<file path="src/rtl/mem_ctrl_arbiter.sv">
`default_nettype none
// ============================================================================
// Module   : mem_ctrl_arbiter
// Purpose  : Two-requester (icache/dcache) arbiter in front of main memory,
//            one outstanding transaction, icache priority with dcache
//            starvation guard.
// Revision : 1.0 - initial release
// ============================================================================

typedef enum logic {
    READ  = 1'b0,
    WRITE = 1'b1
} req_type_t;

typedef logic [31:0] main_mem_block_addr_t;
typedef logic [63:0] block_data_t;

module mem_ctrl_arbiter #(
    parameter int STARVE_LIMIT = 4
) (
    input  logic                 clk,
    input  logic                 rst_aL,

    input  logic                 ic_req_valid,
    input  req_type_t            ic_req_type,
    input  main_mem_block_addr_t ic_req_block_addr,
    input  block_data_t          ic_req_block_data,
    output logic                 ic_req_ready,
    output logic                 ic_resp_valid,
    output block_data_t          ic_resp_block_data,

    input  logic                 dc_req_valid,
    input  req_type_t            dc_req_type,
    input  main_mem_block_addr_t dc_req_block_addr,
    input  block_data_t          dc_req_block_data,
    output logic                 dc_req_ready,
    output logic                 dc_resp_valid,
    output block_data_t          dc_resp_block_data,

    output logic                 mem_req_valid,
    output req_type_t            mem_req_type,
    output main_mem_block_addr_t mem_req_block_addr,
    output block_data_t          mem_req_block_data,
    input  logic                 mem_req_ready,
    input  logic                 mem_resp_valid,
    input  block_data_t          mem_resp_block_data,

    output logic                 busy,
    output logic                 owner
);

    localparam int STREAK_W = (STARVE_LIMIT < 1) ? 1 : $clog2(STARVE_LIMIT + 1);
    localparam logic [STREAK_W-1:0] STREAK_MAX = STREAK_W'(STARVE_LIMIT);

    typedef enum logic [1:0] {
        IDLE  = 2'd0,
        ISSUE = 2'd1,
        WAIT  = 2'd2
    } state_t;

    state_t               state;
    state_t               state_nxt;
    logic [STREAK_W-1:0]  streak;
    req_type_t            lat_type;
    main_mem_block_addr_t lat_addr;
    block_data_t          lat_data;
    logic                 lat_owner;
    logic                 grant_ic;
    logic                 grant_dc;

    // dcache wins only when icache is silent or has used up its streak
    always_comb begin
        grant_ic = 1'b0;
        grant_dc = 1'b0;
        if (state == IDLE) begin
            grant_dc = dc_req_valid && (!ic_req_valid || (streak == STREAK_MAX));
            grant_ic = ic_req_valid && !grant_dc;
        end
    end

    assign ic_req_ready = grant_ic;
    assign dc_req_ready = grant_dc;
    assign busy         = (state != IDLE);
    assign owner        = busy & lat_owner;

    always_comb begin
        state_nxt          = state;
        mem_req_valid      = 1'b0;
        mem_req_type       = READ;
        mem_req_block_addr = '0;
        mem_req_block_data = '0;
        ic_resp_valid      = 1'b0;
        dc_resp_valid      = 1'b0;
        ic_resp_block_data = '0;
        dc_resp_block_data = '0;
        case (state)
            IDLE: begin
                if (grant_ic || grant_dc) begin
                    state_nxt = ISSUE;
                end
            end
            ISSUE: begin
                mem_req_valid      = 1'b1;
                mem_req_type       = lat_type;
                mem_req_block_addr = lat_addr;
                mem_req_block_data = lat_data;
                if (mem_req_ready) begin
                    state_nxt = WAIT;
                end
            end
            WAIT: begin
                if (mem_resp_valid) begin
                    if (lat_owner) begin
                        dc_resp_valid      = 1'b1;
                        dc_resp_block_data = mem_resp_block_data;
                    end else begin
                        ic_resp_valid      = 1'b1;
                        ic_resp_block_data = mem_resp_block_data;
                    end
                    state_nxt = IDLE;
                end
            end
            default: begin
                state_nxt = IDLE;
            end
        endcase
    end

    always_ff @(posedge clk or negedge rst_aL) begin
        if (!rst_aL) begin
            state     <= IDLE;
            streak    <= '0;
            lat_type  <= READ;
            lat_addr  <= '0;
            lat_data  <= '0;
            lat_owner <= 1'b0;
        end else begin
            state <= state_nxt;
            if (grant_dc) begin
                lat_type  <= dc_req_type;
                lat_addr  <= dc_req_block_addr;
                lat_data  <= dc_req_block_data;
                lat_owner <= 1'b1;
                streak    <= '0;
            end else if (grant_ic) begin
                lat_type  <= ic_req_type;
                lat_addr  <= ic_req_block_addr;
                lat_data  <= ic_req_block_data;
                lat_owner <= 1'b0;
                if (!dc_req_valid) begin
                    streak <= '0;
                end else if (streak != STREAK_MAX) begin
                    streak <= streak + 1'b1;
                end
            end
        end
    end

endmodule

`default_nettype wire
</file>
<file path="config.mk">
export PLATFORM = ihp-sg13g2
export DESIGN_NAME = mem_ctrl_arbiter
export DESIGN_NICKNAME = d
export VERILOG_FILES = /design/src/rtl/mem_ctrl_arbiter.sv
export SDC_FILE = /design/constraint.sdc
export NUM_CORES = 1
export LEC_CHECK = 0
export BUFFER_PORTS_ARGS = -buffer_cell sg13g2_buf_2
export CAP_MARGIN = 15
export CORE_MARGIN = 24
export CORE_UTILIZATION = 45
export DETAILED_ROUTE_END_ITERATION = 8
export PLACE_DENSITY = 0.83
export SLEW_MARGIN = 10
export SYNTH_ARGS = -nofsm -noshare
export SYNTH_HDL_FRONTEND = slang
export SYNTH_SLANG_ARGS = --single-unit
</file>
<file path="constraint.sdc">
create_clock -name clk -period 1.2 [get_ports clk]
set_input_delay 0.06 -clock clk [delete_from_list [all_inputs] [get_ports clk]]
set_output_delay 0.06 -clock clk [all_outputs]
set_load 0.02 [all_outputs]
</file>
# Yosys cells after proc, flatten, opt, wreduce, memory -nomap -nowiden
# Index checks and enable logic that the tools add are counted.
# Widths: inputs -> output; s select.
# totals
regBits	103
in_bits	264
output_inout_bits	232
word_cells	61
# op_classes
add_sub_neg	1
eq_ne	8
n_mux	34
n_bitwise	1
n_reduce_logical	11
# op_table
cell	count
$mux 64	9
$mux 32	3
$mux 1	14
$mux 3	4
$mux 2	3
$pmux 2 s3	1
$ne 2x2->1 const B	2
$reduce_bool 2->1	2
$add 3x1->3 const B	1
$eq 3x3->1 const B	1
$ne 3x1->1 const B	1
$ne 3x3->1 const B	1
$reduce_and 3->1	1
$eq 2x1->1 const B	1
$eq 2x2->1 const B	1
$logic_and 1x1->1	2
$logic_not 1->1	2
$logic_not 2->1	1
$logic_or 1x1->1	2
$ne 2x1->1 const B	1
$reduce_and 2->1	1
$and 1x1->1	1

# Longest topological paths before layout
# Gate-level depths: netlist (run 1).
# logic_depth
ltp_word	9
depth_mapped	8

# Worst setup path after synthesis (run 1)
# No wires, ideal clock.
# synth_timing
kind	register -> register
startpoint	register streak[2]
endpoint	register lat_data[18]
setup_ns	0.138
t_arrival_ns	0.813
t_required_ns	1.062
slack_ns	0.249
path_stages_with_launch	8
n_path_buf	3
synth_period_minus_slack_ns	0.951
cell_sequence	dfrbpq_1 > nor2b_2 > a21o_1 > and2_1 > buf_8 > buf_16 > buf_16 > a221oi_1
# synth_via
elab_chain_cells	7
# synth_rtl
element	line	text
start: declaration	63	logic [STREAK_W-1:0] streak;
start signal: assignment	153	streak <= streak + 1'b1;
$eq 3x3->1 *	76	grant_dc = dc_req_valid && (!ic_req_valid || (streak == STREAK_MAX));
$logic_or 1x1->1 *	76	
$logic_and 1x1->1 *	76	
$logic_not 1->1	77	grant_ic = ic_req_valid && !grant_dc;
$logic_and 1x1->1	77	
$mux 1	75	if (state == IDLE) begin
$reduce_bool 2->1 (no source line)	n/a	
end signal: assignment	142	lat_data <= dc_req_block_data;
end signal: assignment	148	lat_data <= ic_req_block_data;
end: declaration	66	block_data_t lat_data;
# Mark *: on every way between the ends. The rest lies on a longest branch, timed or not.
# A chain may end at the register's enable or synchronous reset.

# Final worst setup path (run 1)
# layout_timing
startpoint	register state[0]
endpoint	output port ic_resp_block_data[41]
# layout_via
elab_chain_cells	2
# layout_rtl
element	line	text
start: declaration	61	state_t state;
start signal: assignment	138	state <= state_nxt;
$eq 2x2->1	96	case (state)
$mux 64	96	
end: declaration	30	output block_data_t ic_resp_block_data,
# No other way between the ends.

==> results.py, run 1 <==
metrics = {
    "sta": {
        "drv_slew": 0,
        "final.setup_skew_ps": 8.37,
        "finalWorstSetupSlack_ps": -190,
        "setup_viol": 246,
        "tightestPinTransition_ps": 284,
        "rsz0062_at_grt": "true",
        "fin_crit_ps": 1390,
        "slew_headroom_pct": 88.7,
        "fmax_mhz": 720,
        "drv_fanout": 1,
        "hold_viol": 0,
        "finalCritPeriodShare_pct": 116,
    },
    "synthesis": {
        "ys_ff_latch": 103,
        "synth_largest_area_cell": "dfrbpq_1",
        "synth-seq-area-share_pct": 41.8,
        "synth_cells": 840,
        "ys_types": 23,
        "ys_top_cells_by_count": "nor2_1, and2_1, dfrbpq_1",
        "syn_nets": 1104,
        "syn_area_sq_um": 12100,
        "synth.most_common_cell": "nor2_1",
        "ys.flop_type": "dfrbpq_1",
        "ys_warn_count": 1,
        "synth_top_area_share_pct": 41.8,
        "syn_area_per_cell_sq_um": 14.4,
        "ys_top_cells_by_area": "dfrbpq_1, nor2_1, and2_1",
    },
    "setup_path": {
        "slowest_stage": "dfrbpq_2",
        "worstReg2RegStart": "state[1]$_DFFE_PN0P_",
        "cp_max_fo": 7,
        "crit_buf_inv": 5,
        "worstPathCellList": "inv_4, nand2_2, nor3_2, buf_2, buf_8, buf_8, and2_1, buf_8",
        "required_ps": 1140,
        "crit_path_end_kind": "output port",
        "max_stage_delay_ps": 210,
        "critPathArrivalTime_ps": 1330,
        "path_common_cell": "buf_8",
        "worstSetupPathType": "reg -> out",
        "crit_family": "buffers and inverters",
        "cp-start-kind": "register",
        "worst-r2r-cell-count": 10,
        "worstReg2RegEnd": "lat_addr[10]$_DFFE_PN0P_",
        "r2r_slack_ps": -170,
    },
    "die": {
        "taps": 0,
        "start_util_pct": 46.4,
        "die_y_um": 212,
        "core_area_sq_um": 26000,
        "dieArea_sq_um": 44800,
        "ios": 496,
        "rows": 42,
        "die_w_um": 212,
    },
    "final_layout": {
        "fin_cells": 1647,
        "layout-drive-gt1-share_pct": 45.9,
        "synthToLayoutAreaGrowth_pct": 111,
        "design_area_sq_um": 25500,
        "antenna_cells": 0,
        "nFillCells": 193,
        "finalNetCount": 1904,
    },
    "global_route": {
        "track_usage_pct": 19.4,
        "grt_overflow": 0,
        "globalRoutemetal4Util_pct": 3.80,
        "grt_pass1_vias": 10200,
        "grtUsagemetal2_pct": 50.4,
        "use_metal3_pct": 26.3,
        "grt_first_pass_wirelength_mm": 93.6,
        "antenna_found_initial": 0,
        "top_usage_layer": "Metal2",
        "grt_max_degree": 17,
    },
    "detailed_routing": {
        "drt-pass1-iter-count": 5,
        "drt-total-wl_mm": 83.8,
        "drt-initial-drc-count": 1748,
        "wire_per_inst_um": 50.9,
        "vias": 12200,
        "viasPerCell": 7.41,
        "drc_errors": 0,
        "drtAntennaViolNets": 0,
    },
    "worst_hold_path": {
        "hold_start": "ic_req_block_addr[24]",
        "worstHoldPathType": "in -> reg",
        "holdPathEnd": "lat_addr[24]$_DFFE_PN0P_",
        "min_path_cells": 3,
    },
    "place": {
        "port-buffer-count": 495,
        "dpl_cell_area_sq_um": 17000,
        "post-place-cells": 1420,
        "post-place-ws_ps": 67.1,
        "place.detailed.hpwl_mm": 39.5,
        "gp_congestion": 0.731,
    },
    "cts": {
        "cts.clk_slew.worst_paths_ps": 30,
        "clockRootBuffer": "buf_8",
        "h-tree-depth": 4,
        "cts_buffer_depth": 2,
        "cts_buffers": 17,
        "clock-sinks": 103,
        "insertion_delay_ps": 300,
        "cts_tree": "built",
    },
    "power": {
        "ir_worst_vdd_mv": 17.6,
        "power_leakage_nw": 528,
        "powerDensity_nw_per_um2": 1050,
    },
    "job": {
        "drv_cap": 0,
    },
    "run_status": {
        "status": "finished with violations",
        "violations": "max-fanout violations, negative setup slack",
    },
}
==> registers in the layout, summed over array words and instances, names as in the netlist <==
| signal | cells |
|---|---|
| lat_addr | 32 |
| lat_data | 64 |
| streak | 3 |
| lat_owner | 1 |
| lat_type | 1 |
| state | 2 |
==> through the flow <==
step | util [%] | hold slack (ps) | setup TNS (ps) | total power (W)
after floorplan | - | 141 | 0 | 0.0124
after global placement | 65.4 | 229 | 0 | 0.0159
after detailed placement | 65.4 | 220 | 0 | 0.0161
after CTS | 87.6 | 1.17 | -8520 | 0.0202
after global routing | 98.0 | -10.7 | -32140 | 0.0273
final | 98.0 | 11.9 | -24160 | 0.0268
==> worst max path at each step <==
stage / start / to / slack [ps] / cells past startpoint
after CTS: state[0]$_DFFE_PN0P_ / ic_resp_block_data[15] / -80 / 7
after global routing: state[0]$_DFFE_PN0P_ / dc_resp_block_data[14] / -220 / 8
after detailed placement: streak[2]$_DFFE_PN0P_ / lat_data[44]$_DFFE_PN0P_ / 70 / 7
final: state[0]$_DFFE_PN0P_ / ic_resp_block_data[41] / -190 / 8
after floorplan: streak[2]$_DFFE_PN0P_ / lat_data[18]$_DFFE_PN0P_ / 250 / 7
after global placement: state[0]$_DFFE_PN0P_ / ic_resp_block_data[33] / 100 / 7
==> per-layer routing <==
metal | part of all wire (%) | wire length [um] | up-vias
Metal2 | 43 | 36000 | 5947
Metal5 | 0.51 | 425 | -
Metal4 | 19 | 16200 | 76
Metal1 | - | - | 4489
Metal3 | 37 | 31200 | 1700
==> cell type report <==
class	instances	area, sq um	area share [%]
clock buffers	17	749	2.94
clock inverters	9	49.0	0.192
inverters	8	56.2	0.221
multi-input cells	649	6120	24.0
flip-flops and latches	103	5050	19.9
repair buffers	861	13400	52.8
==> placed cells by master (no fill, tap or decap), drive strengths merged <==
master,synthesis,routed
nor3,3,3
and2,227,227
dfrbpq,103,103
a21o,1,1
nor2b,2,2
inv,8,17
a221oi,97,97
nor2,299,299
nand3,3,3
buf,80,716
a21oi,1,1
o21ai,10,10
nand2b,2,2
mux2,1,1
dlygate4sd3,0,162
nand2,3,3
==> worst reg2reg max path: cells and delay by family (launching register included) <==
kind                   cells  stage delay, ps
AND/OR/NAND/NOR            3             240
buffers and inverters      6             530
flip-flops                 1             210
AO/OA/AOI/OAI              1             200
==> timing repair <==
| action | CTS | global route |
|---|---|---|
| cloned | 0 | 0 |
| setup buffers | 19 | 29 |
| resized for setup | 195 | 337 |
| endpoints found under the setup margin | 205 | 311 |
| hold buffers | 163 | 0 |
| hold endpoints to repair | 88 | 0 |
| pin swaps | 112 | 31 |
==> power by group <==
group          switching [W]  total [W]  internal, W
registers           0.000893    0.00768      0.00679
logic                0.00793     0.0159      0.00798
clock network        0.00118    0.00320      0.00202
==> cell families after synthesis <==
logic type / Yosys count / share of synthesized area, %
buffers and inverters: 88 / 9.15
and+or+nand+nor: 539 / 36.2
AOI/OAI and AO/OA: 109 / 12.6
DFF: 103 / 41.8
muxes: 1 / 0.150
No activity file was read; power rests on OpenSTA's default activity.
==> run 2: changes to the inputs <==
Settings changed: CORE_UTILIZATION 45 to 35, PLACE_DENSITY 0.83 to 0.67.
Clock period 1.2 ns to 1.41 ns, I/O delays scaled along.
==> results.py, run 2 (same netlist as run 1, synthesis figures left out) <==
metrics = {
    "run_status": {
        "status": "finished with violations",
        "violations": "max-fanout violations",
    },
    "final_layout": {
        "utilization_pct": 61.4,
        "final_cell_mix": "buf_2, nor2_1, and2_1",
        "antenna_cells": 0,
        "synthToLayoutAreaGrowth_pct": 71.3,
        "regMostFlops": "lat_data",
        "design_area_sq_um": 20700,
        "largest_reg_flops": 64,
        "fin_cells": 1618,
        "layout-drive-gt1-share_pct": 35.6,
        "finalNetCount": 1875,
        "final_common_cell": "buf_2",
        "reg_top3": "lat_data: 64 flops, lat_addr: 32 flops, streak: 3 flops",
    },
    "power": {
        "power_leakage_nw": 1010,
        "fin_total_pwr_w": 0.0167,
        "ir_worst_vdd_mv": 14.2,
        "powerDensity_nw_per_um2": 807,
    },
    "die": {
        "ios": 496,
        "dieArea_sq_um": 54600,
        "core_area_sq_um": 33600,
        "taps": 0,
        "start_util_pct": 35.9,
        "die_y_um": 234,
        "rows": 48,
        "die_w_um": 234,
    },
    "sta": {
        "tightestPinTransition_ps": 239,
        "final.setup_skew_ps": 4.63,
        "setup_viol": 0,
        "rsz0062_at_grt": "true",
        "drv_fanout": 1,
        "hold_viol": 0,
        "finalCritPeriodShare_pct": 93.8,
        "slew_headroom_pct": 90.5,
        "fin_tns_setup_ps": 0,
        "fmax_mhz": 756,
        "fin_crit_ps": 1320,
        "drv_slew": 0,
    },
    "setup_path": {
        "critPathArrivalTime_ps": 1250,
        "cp_num_cells": 8,
        "crit_buf_inv": 5,
        "required_ps": 1340,
        "worstReg2RegStart": "state[1]$_DFFE_PN0P_",
        "worst-r2r-cell-count": 7,
        "cp-start-kind": "register",
        "worstSetupPathType": "reg -> out",
        "startpoint": "state[0]$_DFFE_PN0P_",
        "crit_family": "buffers and inverters",
        "cp_max_fo": 8,
        "max_stage_delay_ps": 190,
        "crit_path_end_kind": "output port",
        "worstPathCellList": "inv_2, nand2_2, nor3_2, buf_8, buf_2, buf_4, and2_1, buf_2",
        "path_common_cell": "buf_2",
        "slowest_stage": "dfrbpq_1",
    },
    "place": {
        "dpl_cell_area_sq_um": 16800,
        "place.detailed.hpwl_mm": 40.8,
        "port-buffer-count": 495,
        "gp_congestion": 0.719,
        "post-place-cells": 1415,
    },
    "job": {
        "drv_cap": 0,
    },
    "cts": {
        "clock-sinks": 103,
        "cts.clk_slew.worst_paths_ps": 30,
        "clockRootBuffer": "buf_8",
        "insertion_delay_ps": 300,
        "cts_buffer_depth": 2,
        "cts_tree": "built",
        "cts_buffers": 17,
        "h-tree-depth": 4,
    },
    "global_route": {
        "track_usage_pct": 12.3,
        "grt_overflow": 0,
        "grt_max_degree": 17,
        "grt_pass1_vias": 9313,
        "grt_first_pass_wirelength_mm": 74.4,
        "antenna_found_initial": 0,
    },
    "detailed_routing": {
        "drt-total-wl_mm": 52.6,
        "drc_errors": 0,
        "drt-pass1-iter-count": 5,
        "drt-initial-drc-count": 933,
        "vias": 8997,
        "wire_per_inst_um": 32.5,
        "drtAntennaViolNets": 0,
        "viasPerCell": 5.56,
    },
    "worst_hold_path": {
        "worstHoldPathType": "in -> reg",
        "hold_start": "dc_req_block_data[50]",
        "min_path_cells": 3,
    },
}
## run 2: cell types whose count changed in the layout (fill, tap and decap cells not counted), sizes merged
| cell | before | now |
|---|---|---|
| dlygate4sd3 | 162 | 167 |
| buf | 716 | 682 |
## run 2: path summary, 6_finish.rpt
check / end / slack [ps]
max reg2reg: streak[1]$_DFFE_PN0P_ / 90
min reg2reg: state[0]$_DFFE_PN0P_ / 290
max in group asynchronous: lat_addr[6]$_DFFE_PN0P_ / 540
min in group asynchronous: lat_data[20]$_DFFE_PN0P_ / 390
max: ic_resp_block_data[49] / 90
min: lat_data[50]$_DFFE_PN0P_ / 9
## run 2: worst reg2reg max path, stage delays in order (launching register included)
cell,delay (ps)
dfrbpq_2,200
nor2_2,140
inv_4,80
buf_2,130
o21ai_1,120
nand3_1,100
dlygate4sd3_1,390
o21ai_1,40
## run 2: cell type report
class | count | area [sq um]
Fill cell | 1741 | 13000
Timing Repair Buffer | 832 | 8840
Multi-Input combinational cell | 649 | 5920
Sequential cell | 103 | 5050
Clock buffer | 17 | 749
Inverter | 8 | 52.6
Clock inverter | 9 | 49.0
## run 2: through the flow
stage          setup WS (ps)  hold WS [ps]
2_1_floorplan            459           151
3_3_place_gp             108           244
3_5_place_dp            37.2           230
4_1_cts                 7.21         0.104
5_1_grt                -25.1          2.63
6_report                87.7          9.12
## run 2: what timing repair did
| action | CTS | global route |
|---|---|---|
| setup buffers | 7 | 3 |
| endpoints found under the hold margin | 92 | 5 |
| endpoints found under the setup margin | 198 | 130 |
| gates resized for setup | 11 | 29 |
| hold buffers | 161 | 6 |
| pin swaps | 3 | 3 |
## run 2: layer usage
metal / global-route usage [%] / vias to the layer above / routed length (um)
Metal1: - / 4411 / -
Metal4: 1.03 / 4 / 2330
Metal5: 0.0318 / - / 40
Metal3: 19.8 / 337 / 23800
Metal2: 29.6 / 4245 / 26400
## run 2: report_power, final
part	total [W]	switching [W]	internal (W)
registers	0.00623	0.000472	0.00576
logic	0.00783	0.00453	0.00330
clock network	0.00260	0.000885	0.00172
==> run 3: changes to the inputs <==
Settings changed: CELL_PAD_IN_SITES_DETAIL_PLACEMENT set to 0, CELL_PAD_IN_SITES_GLOBAL_PLACEMENT set to 2, CORE_UTILIZATION 35 to 25, CTS_BUF_LIST set to sg13g2_buf_16, CTS_CLUSTER_DIAMETER set to 50, PLACE_DENSITY 0.67 to not set, PLACE_DENSITY_LB_ADDON set to 0.1.
==> results.py, run 3 (same netlist as run 1, synthesis figures left out) <==
metrics = {
    "setup_path": {
        "crit_buf_inv": 7,
        "worstReg2RegStart": "state[1]$_DFFE_PN0P_",
        "startpoint": "state[0]$_DFFE_PN0P_",
        "worstSetupPathType": "reg -> out",
        "crit_family": "buffers and inverters",
        "cp-start-kind": "register",
        "max_stage_delay_ps": 180,
        "worstPathCellList": "inv_2, nand2_2, nor3_2, buf_1, buf_1, buf_1, buf_1, buf_1, and2_1, buf_4",
        "critPathArrivalTime_ps": 1250,
        "path_common_cell": "buf_1",
        "cp_max_fo": 4,
        "worst-r2r-cell-count": 8,
        "crit_path_end_kind": "output port",
        "slowest_stage": "dfrbpq_1",
        "required_ps": 1340,
        "cp_num_cells": 10,
    },
    "power": {
        "p_switching_w": 0.00584,
        "comb_power_share_pct": 45.6,
        "ir_worst_vdd_mv": 14.3,
        "swShare_pct": 35.6,
        "p_seq_share_pct": 37.7,
        "pwr-share-clk_pct": 16.7,
        "power_leakage_nw": 1920,
        "fin_total_pwr_w": 0.0164,
        "p_int_w": 0.0106,
        "powerDensity_nw_per_um2": 910,
    },
    "detailed_routing": {
        "drt-pass1-iter-count": 4,
        "dr_wl_metal3_mm": 25.8,
        "wl_metal4_um": 775,
        "drtAntennaViolNets": 0,
        "drc_errors": 0,
        "drt-total-wl_mm": 52.8,
        "wl_metal2_mm": 26.3,
        "drt-initial-drc-count": 453,
        "vias": 7921,
        "wire_per_inst_um": 36.2,
        "viasPerCell": 5.43,
    },
    "run_status": {
        "status": "finished with violations",
        "violations": "max-fanout violations",
    },
    "sta": {
        "drv_slew": 0,
        "final.setup_skew_ps": 15.0,
        "fmax_mhz": 756,
        "setup_viol": 0,
        "fin_crit_ps": 1320,
        "drv_fanout": 1,
        "tightestPinTransition_ps": 249,
        "finalCritPeriodShare_pct": 93.8,
        "slew_headroom_pct": 90.1,
        "hold_viol": 0,
    },
    "global_route": {
        "antenna_found_initial": 0,
        "track_usage_pct": 9.46,
        "grt_max_degree": 17,
        "grt_pass1_vias": 8651,
        "grt_first_pass_wirelength_mm": 74.0,
        "grt_overflow": 0,
    },
    "final_layout": {
        "regMostFlops": "lat_data",
        "final_cell_mix": "buf_2, nor2_1, and2_1",
        "final_common_cell": "buf_2",
        "finalNetCount": 1717,
        "largest_reg_flops": 64,
        "utilization_pct": 38.2,
        "layout-drive-gt1-share_pct": 39.8,
        "synthToLayoutAreaGrowth_pct": 49.6,
        "antenna_cells": 0,
        "reg_top3": "lat_data: 64 flops, lat_addr: 32 flops, streak: 3 flops",
    },
    "job": {
        "drv_cap": 0,
    },
    "worst_hold_path": {
        "hold_start": "mem_resp_valid",
        "worstHoldPathType": "in -> reg",
        "min_path_cells": 2,
    },
    "cts": {
        "cts.clk_slew.worst_paths_ps": 30,
        "clock-sinks": 103,
        "h-tree-depth": 4,
        "insertion_delay_ps": 220,
        "cts_tree": "built",
        "cts_buffers": 17,
        "cts_buffer_depth": 2,
        "clockRootBuffer": "buf_16",
    },
    "die": {
        "die_y_um": 268,
        "die_w_um": 268,
        "start_util_pct": 25.5,
        "taps": 0,
        "core_area_sq_um": 47300,
        "rows": 57,
        "ios": 496,
        "dieArea_sq_um": 71600,
    },
    "place": {
        "gp_congestion": 0.712,
        "place.detailed.hpwl_mm": 45.5,
        "port-buffer-count": 495,
    },
}
==> run 3: cell types whose count changed in the layout (fill, tap and decap cells not counted) <==
cell and change:
buf_16 +1, buf_1 -7, buf_8 -6, a21oi_2 +1
dlygate4sd3_1 -157, buf_2 +13, a21oi_1 -1, and2_1 +2
buf_4 -2, and2_2 -2
==> run 3: layout make-up <==
class	instances	area, sq um
Multi-Input combinational cell	649	5920
Clock inverter	9	49.0
Sequential cell	103	5050
Fill cell	3200	29200
Inverter	8	52.6
Timing Repair Buffer	674	6190
Clock buffer	17	771
==> run 3: metrics by stage <==
stage / instance area (sq um) / std cells / setup TNS, ps / setup WS [ps] / hold WS (ps)
2_1_floorplan: 12100 / 840 / 0 / 459 / 151
3_3_place_gp: 16900 / 1413 / 0 / 143 / 250
3_5_place_dp: 16900 / 1413 / 0 / 145 / 251
4_1_cts: 17900 / 1456 / -276 / -21.1 / 0.670
5_1_grt: 18000 / 1460 / -2.20 / -2.20 / 14.5
6_report: 18000 / 1460 / 0 / 88.1 / 29.8
==> run 3: power groups by stage <==
stage	sequential (W)	clock (W)	combinational [W]
after floorplan	0.00609	0	0.00447
after global placement	0.00623	0	0.00757
after CTS	0.00620	0.00281	0.00756
after detailed placement	0.00622	0	0.00749
final	0.00620	0.00274	0.00749
after global routing	0.00632	0.00292	0.00832
==> run 3: repair_timing <==
item                                    CTS  global route
pin swaps                                 1             1
setup buffers                             7             4
gates resized for setup                   3            25
endpoints found under the setup margin   45           150
gates cloned                              0             0
endpoints found under the hold margin     9             0
hold buffers                             10             0
==> run 3: worst register-to-register path, stage delays in order, from the launching register on <==
cell	delay, ps
dfrbpq_2	210
nor2_2	70
inv_4	70
buf_8	90
buf_1	140
buf_1	110
buf_1	160
nor2_1	70
a221oi_1	150
==> run 3: metal layers <==
layer | part of all wire (%) | global-route usage, % | vias to the layer above
Metal5 | 0 | 0 | -
Metal4 | 1.5 | 0.250 | 0
Metal3 | 49 | 16.4 | 65
Metal2 | 50 | 21.7 | 3759
Metal1 | - | - | 4097
==> run 3: final timing paths <==
path / end / slack (ps)
max in group asynchronous: lat_addr[15]$_DFFE_PN0P_ / 830
min reg2reg: state[0]$_DFFE_PN0P_ / 290
max: dc_resp_block_data[2] / 90
max reg2reg: lat_data[47]$_DFFE_PN0P_ / 220
min: state[1]$_DFFE_PN0P_ / 30
min in group asynchronous: lat_data[22]$_DFFE_PN0P_ / 140
